[config.mk]
export PLATFORM = ihp-sg13g2
export DESIGN_NAME = lector_contadores_flat
export DESIGN_NICKNAME = d
export VERILOG_FILES = /design/src/rtl/lector_contadores_if.sv /design/src/rtl/lector_contadores.sv /design/src/flat_wrapper.sv
export SDC_FILE = /design/constraint.sdc
export NUM_CORES = 1
export LEC_CHECK = 0
export BUFFER_PORTS_ARGS = -buffer_cell sg13g2_buf_2
export CAP_MARGIN = 20
export CORE_ASPECT_RATIO = 0.75
export CORE_UTILIZATION = 45
export CTS_CLUSTER_SIZE = 8
export DETAILED_ROUTE_END_ITERATION = 7
export HOLD_SLACK_MARGIN = 0.06
export PLACE_DENSITY = 0.77
export SYNTH_ARGS = -nofsm -noshare
export SYNTH_HDL_FRONTEND = slang
export SYNTH_SLANG_ARGS = --single-unit
[constraint.sdc]
create_clock -name clk -period 2.4 [get_ports clk]
set_clock_uncertainty 0.2 [all_clocks]
set_input_delay 0.12 -clock clk [delete_from_list [all_inputs] [get_ports clk]]
set_output_delay 0.12 -clock clk [all_outputs]
set_load 0.01 [all_outputs]
[src/rtl/lector_contadores_if.sv]
// Signal bundle between lector_contadores and its environment: sweep control,
// the counter-block request/response pair, and the captured results.
interface lector_contadores_if;
    logic       start;
    logic [3:0] state;
    logic       valid_in;
    logic [4:0] data_in;
    logic       req;
    logic [1:0] idx;
    logic [4:0] count_0;
    logic [4:0] count_1;
    logic [4:0] count_2;
    logic [4:0] count_3;
    logic [6:0] total;
    logic       busy;
    logic       done;
    logic       timeout_err;

    modport master (
        input  start, state, valid_in, data_in,
        output req, idx, count_0, count_1, count_2, count_3,
               total, busy, done, timeout_err
    );

    modport slave (
        output start, state, valid_in, data_in,
        input  req, idx, count_0, count_1, count_2, count_3,
               total, busy, done, timeout_err
    );
endinterface

[src/rtl/lector_contadores.sv]
// Sweeps the four per-FIFO word counters, captures each 5-bit count and
// reports all four plus their sum, with a per-index timeout on the reply.
module lector_contadores #(
    parameter int         TIMEOUT    = 8,
    parameter logic [3:0] IDLE_CODE  = 4'b0100,
    parameter logic [3:0] RESET_CODE = 4'b0001
) (
    input  logic clk,
    input  logic reset,
    lector_contadores_if.master bus
);
    localparam int WW = $clog2(TIMEOUT);

    typedef enum logic [1:0] {S_IDLE, S_REQ, S_WAIT, S_DONE} fsm_t;

    fsm_t          fsm;
    logic [WW-1:0] wait_cnt;
    logic [4:0]    cnt [4];
    logic [6:0]    total;
    logic [6:0]    sum_next;
    logic          req;
    logic [1:0]    idx;
    logic          terr;
    logic          wait_over;

    // Index 3 is captured on the same edge that loads total, so its term
    // comes straight from data_in when the counter block answers.
    always_comb begin
        sum_next = {2'b00, cnt[0]} + {2'b00, cnt[1]} + {2'b00, cnt[2]}
                 + {2'b00, (bus.valid_in ? bus.data_in : cnt[3])};
    end

    assign wait_over = (wait_cnt == WW'(TIMEOUT - 1));

    always_ff @(posedge clk) begin
        if (reset) begin
            fsm      <= S_IDLE;
            req      <= 1'b0;
            idx      <= 2'd0;
            cnt      <= '{default: 5'd0};
            total    <= 7'd0;
            terr     <= 1'b0;
            wait_cnt <= '0;
        end else if (fsm != S_IDLE && bus.state == RESET_CODE) begin
            fsm   <= S_IDLE;
            req   <= 1'b0;
            cnt   <= '{default: 5'd0};
            total <= 7'd0;
        end else begin
            case (fsm)
                S_IDLE: begin
                    if (bus.start) begin
                        cnt   <= '{default: 5'd0};
                        total <= 7'd0;
                        terr  <= 1'b0;
                        idx   <= 2'd0;
                        req   <= (bus.state == IDLE_CODE);
                        fsm   <= S_REQ;
                    end
                end
                S_REQ: begin
                    // req is a one-cycle pulse; while the main FSM is elsewhere we just keep asking.
                    if (req) begin
                        req      <= 1'b0;
                        wait_cnt <= '0;
                        fsm      <= S_WAIT;
                    end else begin
                        req <= (bus.state == IDLE_CODE);
                    end
                end
                S_WAIT: begin
                    if (bus.valid_in || wait_over) begin
                        if (bus.valid_in) begin
                            cnt[idx] <= bus.data_in;
                        end else begin
                            terr <= 1'b1;
                        end
                        if (idx == 2'd3) begin
                            total <= sum_next;
                            fsm   <= S_DONE;
                        end else begin
                            idx <= idx + 2'd1;
                            req <= (bus.state == IDLE_CODE);
                            fsm <= S_REQ;
                        end
                    end else begin
                        wait_cnt <= wait_cnt + 1'b1;
                    end
                end
                S_DONE: begin
                    fsm <= S_IDLE;
                end
                default: begin
                    fsm <= S_IDLE;
                end
            endcase
        end
    end

    assign bus.req         = req;
    assign bus.idx         = idx;
    assign bus.count_0     = cnt[0];
    assign bus.count_1     = cnt[1];
    assign bus.count_2     = cnt[2];
    assign bus.count_3     = cnt[3];
    assign bus.total       = total;
    assign bus.busy        = (fsm != S_IDLE);
    assign bus.done        = (fsm == S_DONE);
    assign bus.timeout_err = terr;
endmodule

[src/flat_wrapper.sv]
// flat-port wrapper written by rule: the top's interface ports become plain ports
module lector_contadores_flat 
#(
    parameter int         TIMEOUT    = 8,
    parameter logic [3:0] IDLE_CODE  = 4'b0100,
    parameter logic [3:0] RESET_CODE = 4'b0001
)
  (clk, reset, bus_start, bus_state, bus_valid_in, bus_data_in, bus_req, bus_idx, bus_count_0, bus_count_1, bus_count_2, bus_count_3, bus_total, bus_busy, bus_done, bus_timeout_err);
  lector_contadores_if bus_i ();
  input  logic clk;
  input  logic reset;
  input wire logic [$bits(bus_i.start)-1:0] bus_start;
  input wire logic [$bits(bus_i.state)-1:0] bus_state;
  input wire logic [$bits(bus_i.valid_in)-1:0] bus_valid_in;
  input wire logic [$bits(bus_i.data_in)-1:0] bus_data_in;
  output wire logic [$bits(bus_i.req)-1:0] bus_req;
  output wire logic [$bits(bus_i.idx)-1:0] bus_idx;
  output wire logic [$bits(bus_i.count_0)-1:0] bus_count_0;
  output wire logic [$bits(bus_i.count_1)-1:0] bus_count_1;
  output wire logic [$bits(bus_i.count_2)-1:0] bus_count_2;
  output wire logic [$bits(bus_i.count_3)-1:0] bus_count_3;
  output wire logic [$bits(bus_i.total)-1:0] bus_total;
  output wire logic [$bits(bus_i.busy)-1:0] bus_busy;
  output wire logic [$bits(bus_i.done)-1:0] bus_done;
  output wire logic [$bits(bus_i.timeout_err)-1:0] bus_timeout_err;
  assign bus_i.start = bus_start;
  assign bus_i.state = bus_state;
  assign bus_i.valid_in = bus_valid_in;
  assign bus_i.data_in = bus_data_in;
  assign bus_req = bus_i.req;
  assign bus_idx = bus_i.idx;
  assign bus_count_0 = bus_i.count_0;
  assign bus_count_1 = bus_i.count_1;
  assign bus_count_2 = bus_i.count_2;
  assign bus_count_3 = bus_i.count_3;
  assign bus_total = bus_i.total;
  assign bus_busy = bus_i.busy;
  assign bus_done = bus_i.done;
  assign bus_timeout_err = bus_i.timeout_err;
  lector_contadores #(.TIMEOUT(TIMEOUT), .IDLE_CODE(IDLE_CODE), .RESET_CODE(RESET_CODE)) u_core (.clk(clk), .reset(reset), .bus(bus_i));
endmodule
==> results.cfg <==
[logic_synthesis]
top_post_synthesis_cells_by_count = 45 x sg13g2_nor2_1, 36 x sg13g2_dfrbpq_1, 32 x sg13g2_a22oi_1, 29 x sg13g2_o21ai_1, 21 x sg13g2_nand2_1
synth.yosys.warnings = 1
post_synth_num_cell_types = 37
synthesis.instances = 320
post_synth.cell_area_avg_um2 = 14.4
synth_top_flop_cell = sg13g2_dfrbpq_1
post_synth_main_area_contributors = sg13g2_dfrbpq_1 38%, sg13g2_a22oi_1 7.5%, sg13g2_nor2_1 7.1%
post_synth_instance_area_um2 = 4610
synthDominantAreaCellType = sg13g2_dfrbpq_1
top_area_cell_type_share_of_the_netlist_area = 0.383
synthMostInstantiatedCell = sg13g2_nor2_1
ys_ff_latch = 36
yosysSeqAreaShare = 0.383

[setup_path]
setup.worst_path.start_class = flip-flop
critPathMaxFanout = 7
worst_path_class_setup = flip-flop to flip-flop
arrival_time_of_the_worst_setup_path_ns = 1.91
crit_required_ns = 2.31
timing.critical_path.to_type = flip-flop

[clock_tree]
tritoncts_sinks = 36
clock_tree_from_tritoncts = built
buffer_levels_on_the_longest_clock_path = 2
post_cts_hold_buffer_count = 10
cts_buf_count = 9
cts-htree-levels = 3
clock_pin_slew_on_the_worst_setup_and_hold_paths_ns = 0.04
post-cts-setup-buffer-count = 0
cts-root-buf = sg13g2_buf_4
clk-insertion-delay-late_ns = 0.23
cts.repair.resized = 0

[floorplan]
io-pin-count = 46
die_width_um = 152
core-area_um2 = 9660
initial_core_util = 0.477
area_enclosed_by_the_die_boundary_um2 = 18600
tapCellCount = 0
die_height_um = 123
core.rowCount = 22

[sta]
grt_setup_unrepaired = no
timing.final.hold_violations = 0
hold_ws_ns = 0.0923
fanout_violations = 0
finalSetupTns_ns = 0
max_slew_headroom = 0.775
fmaxAchievable_mhz = 499
slew_violations = 0
fin_crit_sh = 0.835
report.final.setup_viol = 0
final_period_minus_worst_setup_slack_ns = 2.00
worstMarginPinSlew_ns = 0.563

[detailed_routing]
drt-initial-drc-count = 182
routed-via-count = 2530
remaining_drc_errors = 0
wl_um = 9670
avgRoutedWirePerCell_um = 22.9
drt_first_pass_iters = 4
avgViaCountPerCell = 6.00
antenna_left = 0

[layout]
insertedDiodeCount = 0
layout_overhead_on_the_synthesized_area_pct = 19.0
final_nets = 433
final_layout_size_suffix_gt1_frac = 0.152

[pwr]
power_frac_seq = 0.674
total_power_mw = 1.22
p_sw_uw = 221
p_per_area_nw_per_um2 = 222
switching_share = 0.181
p_leak_nw = 283
power.combinational.fraction = 0.083
p_int_uw = 996
ir_drop_mv = 3.80
clock_power_share = 0.244

[global_routing]
grt_pass1_wl_um = 15600
grt_max_degree = 9
gr-total-overflow = 0
grt_pass1_vias = 2556
total_routing_usage_reported_by_global_routing = 0.0713
number_of_antenna_violations_at_the_first_check_in_global_routing = 0

[placed_design]
gp_congestion = 0.518
detailed_place_hpwl_um = 7510
port_buffers = 45

[hold_path]
holdCritPathClass = flip-flop to flip-flop

[status]
status = completed

[job]
timing.max_cap.violations = 0
-- power groups by stage --
| stage | combinational, mW | clock, mW | sequential, mW |
|---|---|---|---|
| after floorplan | 0.0619 | 0 | 0.829 |
| after global placement | 0.0869 | 0 | 0.830 |
| after detailed placement | 0.0883 | 0 | 0.830 |
| after CTS | 0.0985 | 0.302 | 0.819 |
| after global routing | 0.111 | 0.328 | 0.819 |
| final | 0.101 | 0.296 | 0.820 |
-- state kept, by name, indices dropped and copies added, names as in the netlist --
register and count:
u_core.wait_cnt 3, u_core.bus.count_1 5, u_core.bus.count_2 5, u_core.bus.timeout_err 1, u_core.bus.req 1, u_core.bus.count_3 5
u_core.bus.idx 2, u_core.bus.count_0 5, u_core.bus.total 7, u_core.fsm 2
-- worst max-delay path: stages (launching register included) --
cell and delay, ns:
sg13g2_dfrbpq_1 0.24, sg13g2_nor2_2 0.11, sg13g2_o21ai_1 0.19, sg13g2_a221oi_1 0.43, sg13g2_nand2_1 0.16, sg13g2_o21ai_1 0.07
sg13g2_o21ai_1 0.13, sg13g2_a221oi_1 0.17, sg13g2_nor2_1 0.06, sg13g2_or3_1 0.14
-- metal layers --
| layer | global-route usage | vias up | wire length, um |
|---|---|---|---|
| Metal3 | 0.127 | 52 | 4810 |
| Metal1 | - | 1339 | - |
| Metal2 | 0.161 | 1139 | 4550 |
| Metal5 | 0 | - | 0 |
| Metal4 | 0.000728 | 0 | 313 |
-- layout by cell type (no fill, tap or decap), types with 6 or more instances in the layout --
cell,count
sg13g2_a21o_1,9
sg13g2_a21oi_1,19
sg13g2_a221oi_1,6
sg13g2_a22oi_1,32
sg13g2_and2_1,11
sg13g2_buf_1,11
sg13g2_buf_2,45
sg13g2_buf_4,9
sg13g2_dfrbpq_1,36
sg13g2_dlygate4sd3_1,10
sg13g2_inv_1,20
sg13g2_nand2_1,21
sg13g2_nand3_1,15
sg13g2_nor2_1,45
sg13g2_nor3_1,6
sg13g2_o21ai_1,29
sg13g2_tiehi,36
sg13g2_xnor2_1,17
-- worst paths after layout --
path                                            start             endpoint  slack [ns]  cells after the start
worst max-delay path            u_core.bus.count_1[1]  u_core.bus.total[6]        0.40                      9
worst min register to register    u_core.bus.total[5]  u_core.bus.total[5]        0.09                      2
worst max register to register  u_core.bus.count_1[1]  u_core.bus.total[6]        0.40                      9
worst min-delay path              u_core.bus.total[5]  u_core.bus.total[5]        0.09                      2
-- kinds of logic (layout without fill, tap and decap cells) --
logic type | count (synthesis) | in the layout | synth area share
compound gates | 98 | 98 | 0.223
xor+xnor | 21 | 21 | 0.0662
buf+inv | 29 | 96 | 0.0603
flops | 36 | 36 | 0.383
mux | 4 | 4 | 0.0161
other cells | 1 | 36 | 0.00158
simple gates | 131 | 131 | 0.250
-- area by class of cell --
type	count	area (um^2)
inverter	17	94.3
timing repair buffer	66	651
clock buffer	9	131
fill	548	4180
sequential	36	1760
tie	36	261
multi-input combinational	254	2560
clock inverter	4	21.8
-- through the flow --
step	area (um^2)	worst slack, ns	utilization	std cells
final	5480	0.396	0.568	422
after global routing	5480	0.230	0.568	422
after CTS	5480	0.415	0.568	422
after detailed placement	5170	0.390	0.535	399
after global placement	5170	0.456	0.535	399
after floorplan	4860	0.599	-	355
Power figures use the tool's default switching activity.
